==> src/rtl/imem_loader_pkg.sv <==
// Shared types and constants for the instruction-memory loader.
package imem_loader_pkg;

    typedef enum logic [2:0] {
        IDLE,
        LEN_HI,
        LEN_LO,
        DATA_HI,
        DATA_LO,
        WRITE,
        CHECK
    } state_t;

    localparam logic [7:0]  DEFAULT_SYNC_BYTE = 8'hA5;
    localparam int unsigned WORD_WIDTH        = 16;

endpackage

==> src/rtl/imem_loader_checksum.sv <==
// 8-bit additive checksum accumulator with clear, add-enable and compare.
module loader_checksum (
    input  logic       clock,
    input  logic       reset,
    input  logic       i_clear,
    input  logic       i_add,
    input  logic [7:0] i_byte,
    input  logic [7:0] i_expect,
    output logic       o_match
);

    logic [7:0] r_sum;

    // Running mod-256 sum; clear wins over add.
    always_ff @(posedge clock) begin
        if (reset || i_clear) begin
            r_sum <= '0;
        end else if (i_add) begin
            r_sum <= r_sum + i_byte;
        end
    end

    assign o_match = (r_sum == i_expect);

endmodule

==> src/rtl/imem_loader.sv <==
// Framed byte-stream program loader writing 16-bit words into instruction memory.
module imem_loader
    import imem_loader_pkg::*;
#(
    parameter int unsigned ADDR_WIDTH = 8,
    parameter logic [7:0]  SYNC_BYTE  = DEFAULT_SYNC_BYTE
) (
    input  logic                  clock,
    input  logic                  reset,
    input  logic [7:0]            rx_data,
    input  logic                  rx_valid,
    output logic                  rx_ready,
    output logic [ADDR_WIDTH-1:0] im_address,
    output logic [WORD_WIDTH-1:0] im_data,
    output logic                  im_wren,
    output logic                  cpu_hold,
    output logic                  load_done,
    output logic                  load_error,
    output logic [15:0]           words_loaded
);

    // Largest legal word count: the full memory.
    localparam logic [16:0] MAX_WORDS = 17'd1 << ADDR_WIDTH;

    state_t                r_state;
    state_t                w_next;
    logic [7:0]            r_len_hi;
    logic [15:0]           r_len;
    logic [WORD_WIDTH-1:0] r_data;
    logic [ADDR_WIDTH-1:0] r_addr;
    logic [15:0]           r_words;
    logic                  r_ready;
    logic                  r_wren;
    logic                  r_hold;
    logic                  r_done;
    logic                  r_error;

    logic                  w_xfer;
    logic [15:0]           w_len_new;
    logic                  w_start;
    logic                  w_csum_add;
    logic                  w_len_bad;
    logic                  w_ok;
    logic                  w_bad_csum;
    logic                  w_match;

    assign w_xfer    = rx_valid && r_ready;
    assign w_len_new = {r_len_hi, rx_data};

    loader_checksum u_checksum (
        .clock    (clock),
        .reset    (reset),
        .i_clear  (w_start),
        .i_add    (w_csum_add),
        .i_byte   (rx_data),
        .i_expect (rx_data),
        .o_match  (w_match)
    );

    // State register.
    always_ff @(posedge clock) begin
        if (reset) begin
            r_state <= IDLE;
        end else begin
            r_state <= w_next;
        end
    end

    // Next-state decode and per-transfer event strobes.
    always_comb begin
        w_next     = r_state;
        w_start    = 1'b0;
        w_csum_add = 1'b0;
        w_len_bad  = 1'b0;
        w_ok       = 1'b0;
        w_bad_csum = 1'b0;
        case (r_state)
            IDLE: begin
                if (w_xfer && rx_data == SYNC_BYTE) begin
                    w_start = 1'b1;
                    w_next  = LEN_HI;
                end
            end
            LEN_HI: begin
                if (w_xfer) w_next = LEN_LO;
            end
            LEN_LO: begin
                if (w_xfer) begin
                    if (w_len_new == '0) begin
                        w_next = CHECK;
                    end else if ({1'b0, w_len_new} > MAX_WORDS) begin
                        w_len_bad = 1'b1;
                        w_next    = IDLE;
                    end else begin
                        w_next = DATA_HI;
                    end
                end
            end
            DATA_HI: begin
                if (w_xfer) begin
                    w_csum_add = 1'b1;
                    w_next     = DATA_LO;
                end
            end
            DATA_LO: begin
                if (w_xfer) begin
                    w_csum_add = 1'b1;
                    w_next     = WRITE;
                end
            end
            WRITE: begin
                w_next = (r_words + 16'd1 == r_len) ? CHECK : DATA_HI;
            end
            CHECK: begin
                if (w_xfer) begin
                    w_ok       = w_match;
                    w_bad_csum = !w_match;
                    w_next     = IDLE;
                end
            end
            default: w_next = IDLE;
        endcase
    end

    // Datapath and registered outputs; ready/wren are decoded from the next state
    // so both are glitch-free and independent of rx_valid within the cycle.
    always_ff @(posedge clock) begin
        if (reset) begin
            r_len_hi <= '0;
            r_len    <= '0;
            r_data   <= '0;
            r_addr   <= '0;
            r_words  <= '0;
            r_ready  <= 1'b0;
            r_wren   <= 1'b0;
            r_hold   <= 1'b0;
            r_done   <= 1'b0;
            r_error  <= 1'b0;
        end else begin
            r_ready <= (w_next != WRITE);
            r_wren  <= (w_next == WRITE);
            r_done  <= w_ok;
            if (w_start) begin
                r_error <= 1'b0;
                r_words <= '0;
                r_addr  <= '0;
                r_hold  <= 1'b1;
            end
            if (w_xfer && r_state == LEN_HI)  r_len_hi     <= rx_data;
            if (w_xfer && r_state == LEN_LO)  r_len        <= w_len_new;
            if (w_xfer && r_state == DATA_HI) r_data[15:8] <= rx_data;
            if (w_xfer && r_state == DATA_LO) r_data[7:0]  <= rx_data;
            if (r_state == WRITE) begin
                r_addr  <= r_addr + ADDR_WIDTH'(1);
                r_words <= r_words + 16'd1;
            end
            if (w_len_bad || w_bad_csum) r_error <= 1'b1;
            if (w_ok) r_hold <= 1'b0;
        end
    end

    assign rx_ready     = r_ready;
    assign im_address   = r_addr;
    assign im_data      = r_data;
    assign im_wren      = r_wren;
    assign cpu_hold     = r_hold;
    assign load_done    = r_done;
    assign load_error   = r_error;
    assign words_loaded = r_words;

endmodule
==> config.mk <==
export PLATFORM = ihp-sg13g2
export DESIGN_NAME = imem_loader
export DESIGN_NICKNAME = d
export VERILOG_FILES = /design/src/rtl/imem_loader_pkg.sv /design/src/rtl/imem_loader_checksum.sv /design/src/rtl/imem_loader.sv
export SDC_FILE = /design/constraint.sdc
export NUM_CORES = 1
export LEC_CHECK = 0
export BUFFER_PORTS_ARGS = -buffer_cell sg13g2_buf_2
export CAP_MARGIN = 20
export CORE_MARGIN = 22
export CORE_UTILIZATION = 35
export CTS_BUF_LIST = sg13g2_buf_4
export DETAILED_ROUTE_END_ITERATION = 8
export RECOVER_POWER = 25
export SLEW_MARGIN = 20
export SYNTH_ARGS = -nofsm -noshare
export SYNTH_HDL_FRONTEND = slang
export SYNTH_SLANG_ARGS = --single-unit
export TNS_END_PERCENT = 5
==> constraint.sdc <==
create_clock -name clock -period 1.9 [get_ports clock]
set_input_delay 0.38 -clock clock [delete_from_list [all_inputs] [get_ports clock]]
set_output_delay 0.38 -clock clock [all_outputs]
set_load 0.005 [all_outputs]
After elaboration in Yosys (flattened, before gate mapping)
Cells that the tools add are included.
{ "word_totals": {"ff_bits": 80, "input_bits": 11, "output_inout_bits": 45, "word_cells": 71} }
{ "classes": {"addsub": 3, "magnitude_cmp": 1, "eq_ne": 11, "n_mux": 28, "reduce_logical": 15} }
{ "op_table": {"columns": ["cell", "count"], "rows": [
  ["16-bit two-way mux", 2],
  ["3-bit two-way mux", 8],
  ["3-bit case mux with 7 select lines", 1],
  ["16-bit by 1-bit adder with 16-bit output (second input constant)", 1],
  ["16-bit == test", 1],
  ["16-bit by 9-bit > comparator with 1-bit output (second input constant)", 1],
  ["16-bit logical NOT", 1],
  ["8-bit two-way mux", 2],
  ["1-bit two-way mux", 14],
  ["3-bit == test (second input constant)", 4],
  ["8-bit by 1-bit adder with 8-bit output (second input constant)", 1],
  ["8-bit adder", 1],
  ["8-bit == test", 1],
  ["8-bit == test (second input constant)", 1],
  ["3-bit by 2-bit == test with 1-bit output (second input constant)", 2],
  ["1-bit logical AND", 6],
  ["2-bit nonzero test", 2],
  ["2-bit OR reduction", 2],
  ["3-bit by 1-bit == test with 1-bit output (second input constant)", 1],
  ["3-bit logical NOT", 1],
  ["3-bit != test (second input constant)", 1],
  ["1-bit logical OR", 2],
  ["2-bit two-way mux", 1],
  ["1-bit logical NOT", 1]
]} }

Logic depth before layout (Yosys ltp)
Gate-level depths: netlist of run 1.
{ "logic_depth": {"word_depth": 7, "depth_mapped": 11, "ltp_nobuf": 8} }

Modules after synthesis
Synthesis of run 1 repeated with hierarchy kept, for this count alone.
{ "unflattened": {"cells_unflattened": 590, "hier_area_um2": 9160.7} }
{ "by_module_without_submodules": {"columns": ["module", "instances", "cells_each", "area_each_um2"], "rows": [
  ["imem_loader", 1, 480, 7727.4],
  ["loader_checksum", 1, 110, 1433.3]
]} }

Worst setup path after synthesis of run 1
No wires, ideal clock.
{ "synth_path": {"path_kind": "reg-to-reg", "startpoint": "register r_words[3] (netlist: words_loaded[3])", "endpoint": "register r_state[2]", "setup_ns": 0.117, "arrival_time_ns": 1.560, "required_ns": 1.783, "setup_slack_ns": 0.223, "stages_incl_launch_ff": 11, "path_buffers": 2, "synth_period_minus_slack_ns": 1.677, "cell_sequence": "dfrbpq_1 > buf_8 > nand4_1 > nor4_2 > and3_1 > buf_2 > nand2_2 > mux2_1 > mux2_1 > nor4_2 > a21o_1"} }
{ "synth_via": {"elab_chain_cells": 4} }
{ "synth_rtl": {"columns": ["element", "line", "rtl"], "rows": [
  ["start: declaration", "imem_loader.sv:31", "logic [15:0] r_words;"],
  ["start signal: assignment", "imem_loader.sv:155", "r_words <= r_words + 16'd1;"],
  ["16-bit by 1-bit adder with 16-bit output", "imem_loader.sv:112", "w_next = (r_words + 16'd1 == r_len) ? CHECK : DATA_HI;"],
  ["16-bit == test", "imem_loader.sv:112", null],
  ["3-bit two-way mux", "imem_loader.sv:112", null],
  ["3-bit case mux with 7 select lines", "imem_loader.sv:77", "case (r_state)"],
  ["end signal: assignment", "imem_loader.sv:65", "r_state <= w_next;"],
  ["end: declaration", "imem_loader.sv:25", "state_t r_state;"]
]} }
Every way passes these cells.
A chain may end at the register's enable or synchronous reset.

Worst setup path in the final report of run 1
{ "layout_path": {"startpoint": "register r_words[0] (netlist: words_loaded[0])", "endpoint": "register r_state[2]"} }
The elaborated chain is that of the path after synthesis.

==> impl_metrics.tcl, run 1 <==
set metrics [dict create \
    outcome "finished with violations" \
    violations "fanout limit" \
    irDropWorstVdd_mv 4.63 \
    dp_hpwl_microns 13000 \
    slew_headroom_pct 86.1 \
    p_sw_share_pct 14.4 \
    min_period_ns 1.82 \
    routed_wl_microns 16500 \
    combPwrFrac_pct 2.8 \
    grt_first_pass_wirelength_microns 26200 \
    multiInputGateArea_sq_um 3920 \
    use_metal2_pct 13.7 \
    synth.yosys.seq_area_share_pct 47.2 \
    fin_cells 708 \
    placedCellCount 688 \
    grt_pass1_vias 4053 \
    cts.sinks 80 \
    area_growth_pct 14.8 \
    ant_nets 0 \
    p_int_mw 2.62 \
    critPathArrivalTime_ns 1.99 \
    drc_errors 0 \
    drive_gt1_share_pct 7.91 \
    metal3_usage_pct 9.77 \
    taps 0 \
    grt_start_max_net_pins 17 \
    min_from "reset" \
    min_path_type "in2reg" \
    max_freq_ghz 0.550 \
    rr_startpoint "words_loaded[0]" \
    wire_per_inst_microns 23.3 \
    cts_tree "built" \
    finalSetupViolCount 0 \
    worst_r2r_endpoint "r_state[2]" \
    r2r.worst_path.cells 8 \
    first_pass_iters 4 \
    synth_top_area_cell "dfrbpq_1" \
    initial_utilization_pct 35.8 \
    drt_iter0_markers 197 \
    clkPwrFrac_pct 23.0 \
    whs_path_depth 2 \
    cts-buffers-inserted 17 \
    p_leak_nw 881 \
    crit_fanout 7 \
    synth_top_flop_cell "dfrbpq_1" \
    ys_ff_latch 80 \
    top_usage_layer "Metal2" \
    r2r_slack_ns 0.08 \
    final-max-slew-violation-count 0 \
    syn_area_per_cell_sq_um 14.9 \
    nets 721 \
    fin_skew_ns 0.0101 \
    die_y_microns 198 \
    synth_area_sq_um 8310 \
    worstSetupEndpointType "flop" \
    clkTransAtPathRegs_ns 0.04 \
    antenna_found_initial 0 \
    grt_util_metal4_pct 0 \
    regArea_sq_um 3920 \
    cts-root-buf "buf_4" \
    io_buffer_count 55 \
    ios 56 \
    startpoint "words_loaded[0]" \
    cts_hold_buf 0 \
    min_period_over_period_pct 95.6 \
    grt_util_all_layers_pct 5.77 \
    final_util_pct 41.1 \
    hold_end "im_address[5]" \
    setup_ws_ns 0.0833 \
    rows 40 \
    pwr_density_cell_nw_per_um2 321 \
    antenna_cells 0 \
    viasPerCell 5.74 \
    die_x_microns 198 \
    clockBufferDepth 2 \
    yosys_warnings 1 \
    synth_most_common_cell "nand2_1" \
    core-area_sq_um 23200 \
    required_ns 2.07 \
    hold_viol_final 0 \
    p_sw_uw 442 \
    tightest_slew_ns 0.349 \
    clkLatencyLatePin_ns 0.30 \
    tns_ns 0 \
    power.total_mw 3.06 \
    dieArea_sq_um 39200 \
    start_kind "flop" \
    cap_violations 0 \
    synthTopCellsByCount "114 x nand2_1, 80 x dfrbpq_1, 73 x a21oi_1" \
    ys_top_cells_by_area "dfrbpq_1 47%, nand2_1 10%, a21oi_1 8.0%, nor2_1 5.0%, xnor2_1 4.0%" \
    htree_levels 4 \
    vias 4062 \
    yosys.cell_types.count 30 \
    synth_cells 558 \
    synth_top_area_share_pct 47.2 \
    grt-ovfl-total 0 \
    p_seq_share_pct 74.2 \
    place_ws_ns 0.0232 \
    critical_path_class "reg2reg" \
    place.gp.congestion 0.517 \
    fillerInstances 1475 \
    drv_fanout 1 \
]
worst max-delay path by stage:
stage                 end  slack, ns  cells after the start
4_1_cts        r_state[2]       0.02                      9
5_1_grt        r_state[2]      -0.02                      8
3_3_place_gp   r_state[2]       0.09                      8
6_report       r_state[2]       0.08                      8
3_5_place_dp   r_state[2]       0.02                      9
2_1_floorplan  r_state[2]       0.22                     10
cells by family after synthesis:
logic type | share of synthesized area [%]
and+or+nand+nor | 25.8
other | 0.0873
DFF | 47.2
xor gates and xnor gates | 6.11
muxes | 1.09
AOI/OAI and AO/OA | 14.2
buffers and inverters | 5.52
through the flow:
step	instance area [sq um]	hold slack [ns]
after floorplan	8880	0.283
after detailed placement	9320	0.292
after global routing	9540	0.257
after CTS	9560	0.263
after global placement	9320	0.289
final	9540	0.282
per-layer routing:
layer,up-vias,share of wire (%),routed length [microns]
Metal2,1839,51,8420
Metal4,0,1.8,304
Metal3,69,47,7760
Metal1,2154,-,-
Metal5,-,0,0
critical path: stages (launching register included):
cell and delay, ns:
dfrbpq_1 0.24, nand4_1 0.19, nor4_2 0.25, and3_2 0.24, nand2_2 0.10, mux2_1 0.14
mux2_1 0.13, nor4_2 0.24, a21o_1 0.16
flip-flops by register name (all words and copies together), names as in the netlist, 3 cells and up:
name              count
r_len                16
r_state               3
words_loaded         16
im_address            8
im_data              16
r_len_hi              8
u_checksum.r_sum      8
layout by cell type, fill, tap and decap left out, types with 5 or more instances in the layout:
master,n
nand4_1,10
or3_1,5
nand3_1,10
nor3_1,16
buf_1,67
a21oi_1,73
nand2_1,114
o21ai_1,30
buf_4,18
and2_1,12
xor2_1,12
nor4_1,5
buf_2,32
a22oi_1,9
tiehi,80
a21o_1,7
mux2_1,5
xnor2_1,23
dfrbpq_1,79
inv_1,9
nor2_1,57
nand2b_1,8
area by class of cell:
type | instances | share of cell area [%]
flip-flops and latches | 80 | 41.1
repair buffers | 101 | 8.54
clock buffers | 17 | 2.59
inverters | 9 | 0.514
tie cells | 80 | 6.09
multi-input cells | 421 | 41.2
power groups by stage:
stage | logic (mW) | clock network, mW | registers (mW)
CTS | 0.0830 | 0.731 | 2.27
global route | 0.0963 | 0.794 | 2.27
global placement | 0.0821 | 0 | 2.30
floorplan | 0.0540 | 0 | 2.30
finish | 0.0848 | 0.705 | 2.27
detailed placement | 0.0827 | 0 | 2.30
what timing repair did:
action	4_1_cts	5_1_grt
cloned	0	0
setup buffers	0	3
endpoints found under the hold margin	0	0
resized for setup	0	3
endpoints found under the setup margin	1	2
pin swaps	1	5
(Power assumes the default switching activity.)
==> run 2: changes to the inputs <==
--- a/config.mk
+++ b/config.mk
@@ -5,6 +5,7 @@
 export SDC_FILE = /design/constraint.sdc
 export NUM_CORES = 1
 export LEC_CHECK = 0
+export ABC_AREA = 1
 export BUFFER_PORTS_ARGS = -buffer_cell sg13g2_buf_2
 export CAP_MARGIN = 20
 export CORE_MARGIN = 22
==> impl_metrics.tcl, run 2 <==
set metrics [dict create \
    yosys_warnings 1 \
    ant_nets 0 \
    synth_cells 517 \
    vias 3696 \
    min_period_ns 1.74 \
    critical_path_class "reg2reg" \
    final-max-slew-violation-count 0 \
    fin_area_sq_um 9030 \
    min_path_type "reg2reg" \
    crit_fanout 6 \
    io_buffer_count 55 \
    antenna_found_initial 0 \
    fin_cells 681 \
    grt-ovfl-total 0 \
    fin_skew_ns 0.0102 \
    taps 0 \
    outcome "finished with violations" \
    synth_top_area_cell "dfrbpq_1" \
    r2r.worst_path.cells 10 \
    holdWs_ns 0.291 \
    placedCellCount 657 \
    die_x_microns 192 \
    grt_pass1_vias 3794 \
    final_cell_mix "84 x nand2_1, 80 x tiehi, 76 x dfrbpq_1" \
    dieArea_sq_um 37000 \
    drt_iter0_markers 127 \
    viasPerCell 5.43 \
    violations "fanout limit" \
    tightest_slew_ns 0.303 \
    nets 694 \
    cpPeakStageDelay_ns 0.22 \
    drv_fanout 1 \
    placed_area_sq_um 8780 \
    synth.yosys.seq_area_share_pct 50.9 \
    place.gp.congestion 0.540 \
    htree_levels 4 \
    cap_violations 0 \
    whs_path_depth 1 \
    wire_per_inst_microns 21.7 \
    cts-root-buf "buf_4" \
    min_from "im_address[7]" \
    hold_viol_final 0 \
    yosys.cell_types.count 28 \
    cp_slowest_cell "dfrbpq_2" \
    cts.sinks 80 \
    initial_utilization_pct 35.3 \
    grt_start_max_net_pins 17 \
    critPathBufInv 0 \
    hold_end "im_address[7]" \
    clkTransAtPathRegs_ns 0.04 \
    routed_wl_microns 14800 \
    min_period_over_period_pct 91.5 \
    drc_errors 0 \
    ys_top_cells_by_area "dfrbpq_1 51%, nand2_1 7.9%, a21oi_1 7.3%, o21ai_1 7.1%, inv_1 5.2%" \
    synth_top_area_share_pct 50.9 \
    rows 39 \
    grt_util_all_layers_pct 5.59 \
    dp_hpwl_microns 11800 \
    power.total_mw 3.05 \
    drive_gt1_share_pct 8.66 \
    ios 56 \
    worstSetupEndpointType "flop" \
    required_ns 2.05 \
    core-area_sq_um 21800 \
    slew_headroom_pct 87.9 \
    cts-buffers-inserted 17 \
    crit_family "simple AND/OR/NAND/NOR gates" \
    max_freq_ghz 0.575 \
    ys_ff_latch 80 \
    die_y_microns 192 \
    finalSetupViolCount 0 \
    start_kind "flop" \
    irDropWorstVdd_mv 6.52 \
    synth_most_common_cell "nand2_1" \
    final_util_pct 41.4 \
    cts_hold_buf 0 \
    synth_top_flop_cell "dfrbpq_1" \
    clockBufferDepth 2 \
    p_leak_nw 815 \
    antenna_cells 0 \
    critPathArrivalTime_ns 1.89 \
    r2r_slack_ns 0.16 \
    first_pass_iters 4 \
    pwr_density_cell_nw_per_um2 338 \
    synth_area_sq_um 7700 \
    path_cells "nand2_2 -> nor3_2 -> nand4_1 -> nor3_2 -> nand4_1 -> nor3_2 -> xnor2_1 -> xnor2_1 -> nand4_1 -> a21oi_1" \
    layout_commonest_cell "nand2_1" \
    grt_first_pass_wirelength_microns 23700 \
    syn_area_per_cell_sq_um 14.9 \
    worst_r2r_endpoint "r_state[2]" \
    synthTopCellsByCount "84 x nand2_1, 80 x dfrbpq_1, 74 x inv_1" \
    area_growth_pct 17.3 \
    rr_startpoint "words_loaded[1]" \
    cts_tree "built" \
    clkLatencyLatePin_ns 0.29 \
]
-- run 2: cell count changes after synthesis, moves of 11 or more --
cell	previous run	this run
o21ai_1	30	60
nand2_1	114	84
buf_1	41	23
nor2_1	57	30
a21oi_1	73	62
inv_1	9	74
nor3_1	16	2
and2_1	12	1
-- run 2: cell type report --
type                    count  area, sq um
repair buffers             95          760
multi-input cells         335         3120
flip-flops and latches     80         3930
clock buffers              17          247
inverters                  74          403
fillers                  1418        12800
tie cells                  80          581
-- run 2: per-layer routing --
metal | vias up | part of all wire, % | wire [microns] | global-route usage, %
Metal3 | 39 | 46 | 6820 | 9.35
Metal4 | 0 | 1.3 | 186 | 0
Metal2 | 1658 | 53 | 7780 | 13.5
Metal5 | - | 0 | 0 | 0
Metal1 | 1999 | - | - | -
-- run 2: per-stage QoR --
step | setup TNS, ns | setup slack, ns
floorplan | 0 | 0.187
global placement | 0 | 0.128
detailed placement | 0 | 0.0618
CTS | 0 | 0.122
global route | -0.0153 | -0.0153
finish | 0 | 0.161
-- run 2: cells by family (layout without fill, tap and decap cells) --
family          count (synthesis)  in the layout  synth area share, %
simple gates                  174            174                 18.9
xor+xnor                       31             31                 5.85
compound gates                130            130                 15.7
buf+inv                       101            186                 8.53
flops                          80             80                 50.9
other cells                     1             80               0.0943
-- run 2: how the worst max path moves through the flow --
stage	from	endpoint	slack (ns)	cells after the start
floorplan	rx_data[1]	u_checksum.r_sum[7]	0.19	16
global placement	rx_data[1]	u_checksum.r_sum[7]	0.13	16
detailed placement	rx_data[1]	u_checksum.r_sum[7]	0.06	16
CTS	words_loaded[1]	r_state[2]	0.12	12
global route	words_loaded[1]	r_state[2]	-0.02	12
finish	words_loaded[1]	r_state[2]	0.16	10
-- run 2: power breakdown --
part,internal (mW),switching (mW)
sequential,2.27,0.000324
clock,0.326,0.369
combinational,0.0195,0.0669
-- run 2: repair_timing --
action                     4_1_cts  5_1_grt
hold endpoints to repair         0        0
resized for setup                0        5
setup endpoints to repair        0        2
setup buffers                    0        7
==> run 3: changes to the inputs <==
--- a/config.mk
+++ b/config.mk
@@ -12,6 +12,7 @@
 export CORE_UTILIZATION = 35
 export CTS_BUF_LIST = sg13g2_buf_4
 export DETAILED_ROUTE_END_ITERATION = 8
+export PLACE_DENSITY = 0.52
 export RECOVER_POWER = 25
 export SLEW_MARGIN = 20
 export SYNTH_ARGS = -nofsm -noshare
==> impl_metrics.tcl, run 3 (synthesis gave the netlist of run 2 again) <==
set metrics [dict create \
    outcome "finished with violations" \
    violations "fanout limit" \
    p_seq_share_pct 74.1 \
    place_ws_ns 0.0670 \
    place.gp.congestion 0.503 \
    taps 0 \
    grt_util_all_layers_pct 5.85 \
    rsz0062_at_grt "yes" \
    die_y_microns 192 \
    crit_fanout 4 \
    nets 690 \
    grt_pass1_vias 3866 \
    final-max-slew-violation-count 0 \
    pwr_density_cell_nw_per_um2 340 \
    grt_start_max_net_pins 17 \
    htree_levels 4 \
    min_path_type "in2reg" \
    drive_gt1_share_pct 8.71 \
    layout_commonest_cell "nand2_1" \
    cts_tree "built" \
    cpPeakStageDelay_ns 0.21 \
    p_sw_share_pct 14.6 \
    required_ns 2.07 \
    critical_path.endpoint "r_state[2]" \
    final_cell_mix "84 x nand2_1, 80 x tiehi, 77 x dfrbpq_1" \
    r2r.worst_path.cells 11 \
    viasPerCell 5.41 \
    min_period_ns 1.72 \
    rows 39 \
    dp_hpwl_microns 11900 \
    cp_slowest_cell "dfrbpq_1" \
    slew_headroom_pct 86.0 \
    cts-root-buf "buf_4" \
    critPathArrivalTime_ns 1.89 \
    first_pass_iters 4 \
    fin_skew_ns 0.00465 \
    drc_errors 0 \
    clkPwrFrac_pct 23.1 \
    cap_violations 0 \
    worstSetupEndpointType "flop" \
    clkTransAtPathRegs_ns 0.05 \
    max_freq_ghz 0.581 \
    p_int_mw 2.62 \
    worst_r2r_endpoint "r_state[2]" \
    rr_startpoint "words_loaded[3]" \
    ant_nets 0 \
    irDropWorstVdd_mv 6.77 \
    die_x_microns 192 \
    antenna_cells 0 \
    setup_ws_ns 0.180 \
    crit_family "simple AND/OR/NAND/NOR gates" \
    tns_ns 0 \
    p_sw_uw 448 \
    combPwrFrac_pct 2.8 \
    cp_num_cells 11 \
    hold_viol_final 0 \
    min_period_over_period_pct 90.5 \
    r2r_slack_ns 0.18 \
    cts_hold_buf 0 \
    startpoint "words_loaded[3]" \
    clockBufferDepth 2 \
    holdWs_ns 0.245 \
    drt_iter0_markers 177 \
    dieArea_sq_um 37000 \
    ios 56 \
    antenna_found_initial 0 \
    grt_first_pass_wirelength_microns 24200 \
    clkLatencyLatePin_ns 0.30 \
    routed_wl_microns 15100 \
    finalSetupViolCount 0 \
    core-area_sq_um 21800 \
    start_kind "flop" \
    vias 3665 \
    cts-buffers-inserted 17 \
    critical_path_class "reg2reg" \
    cts.sinks 80 \
    grt-ovfl-total 0 \
    drv_fanout 1 \
    p_leak_nw 821 \
    initial_utilization_pct 35.3 \
    critPathBufInv 2 \
    area_growth_pct 17.0 \
    tightest_slew_ns 0.350 \
    whs_path_depth 2 \
    wire_per_inst_microns 22.3 \
    io_buffer_count 55 \
    path_cells "inv_1 -> nor3_2 -> nand4_1 -> nor3_2 -> nand4_1 -> buf_2 -> nor3_2 -> xnor2_1 -> xnor2_1 -> nand4_1 -> a21oi_1" \
]
==> run 3: cell count changes in the layout (fill, tap and decap cells not counted) <==
cell,delta
buf_1,-4
nor2_1,-1
dfrbpq_2,-1
dfrbpq_1,+1
nor2_2,+1
==> run 3: worst register-to-register path, stage delays in order, from the launching register on <==
cell      delay (ns)
dfrbpq_1        0.21
inv_1           0.09
nor3_2          0.13
nand4_1         0.16
nor3_2          0.12
nand4_1         0.12
buf_2           0.12
nor3_2          0.11
xnor2_1         0.16
xnor2_1         0.13
nand4_1         0.14
a21oi_1         0.08
==> run 3: layer usage <==
layer	global-route usage [%]	wire length [microns]	up-vias
Metal5	0	10	-
Metal4	0.0490	183	2
Metal3	9.92	7100	48
Metal2	13.9	7820	1624
Metal1	-	-	1991
==> run 3: final cells by class <==
| cell class | count | area [sq um] |
|---|---|---|
| tie cells | 80 | 581 |
| repair buffers | 91 | 731 |
| inverters | 74 | 403 |
| fillers | 1400 | 12800 |
| flip-flops and latches | 80 | 3920 |
| multi-input cells | 335 | 3120 |
| clock buffers | 17 | 247 |
==> run 3: repair_timing <==
action / CTS / global route
resized for setup: 0 / 5
endpoints found under the setup margin: 0 / 2
setup buffers: 0 / 1
endpoints found under the hold margin: 0 / 0
==> run 3: power by group through the flow <==
stage | clock network (mW) | logic, mW | registers, mW
after floorplan | 0 | 0.0558 | 2.30
after global placement | 0 | 0.0853 | 2.30
after detailed placement | 0 | 0.0863 | 2.30
after CTS | 0.737 | 0.0867 | 2.27
after global routing | 0.806 | 0.101 | 2.27
final | 0.707 | 0.0870 | 2.27
==> run 3: stage by stage <==
stage          area, sq um  utilization [%]  power [mW]  instances
6_report              9000             41.3        3.07        677
2_1_floorplan         8270                -        2.36        596
5_1_grt               9000             41.3        3.17        677
3_5_place_dp          8790             40.3        2.39        659
4_1_cts               9030             41.5        3.09        676
3_3_place_gp          8790             40.3        2.39        659
==> run 3: worst min-delay path by stage <==
stage,start,endpoint,slack (ns)
after floorplan,cpu_hold,cpu_hold,0.27
after global placement,cpu_hold,cpu_hold,0.29
after detailed placement,cpu_hold,cpu_hold,0.29
after CTS,reset,u_checksum.r_sum[0],0.22
after global routing,reset,u_checksum.r_sum[0],0.20
final,reset,u_checksum.r_sum[0],0.24
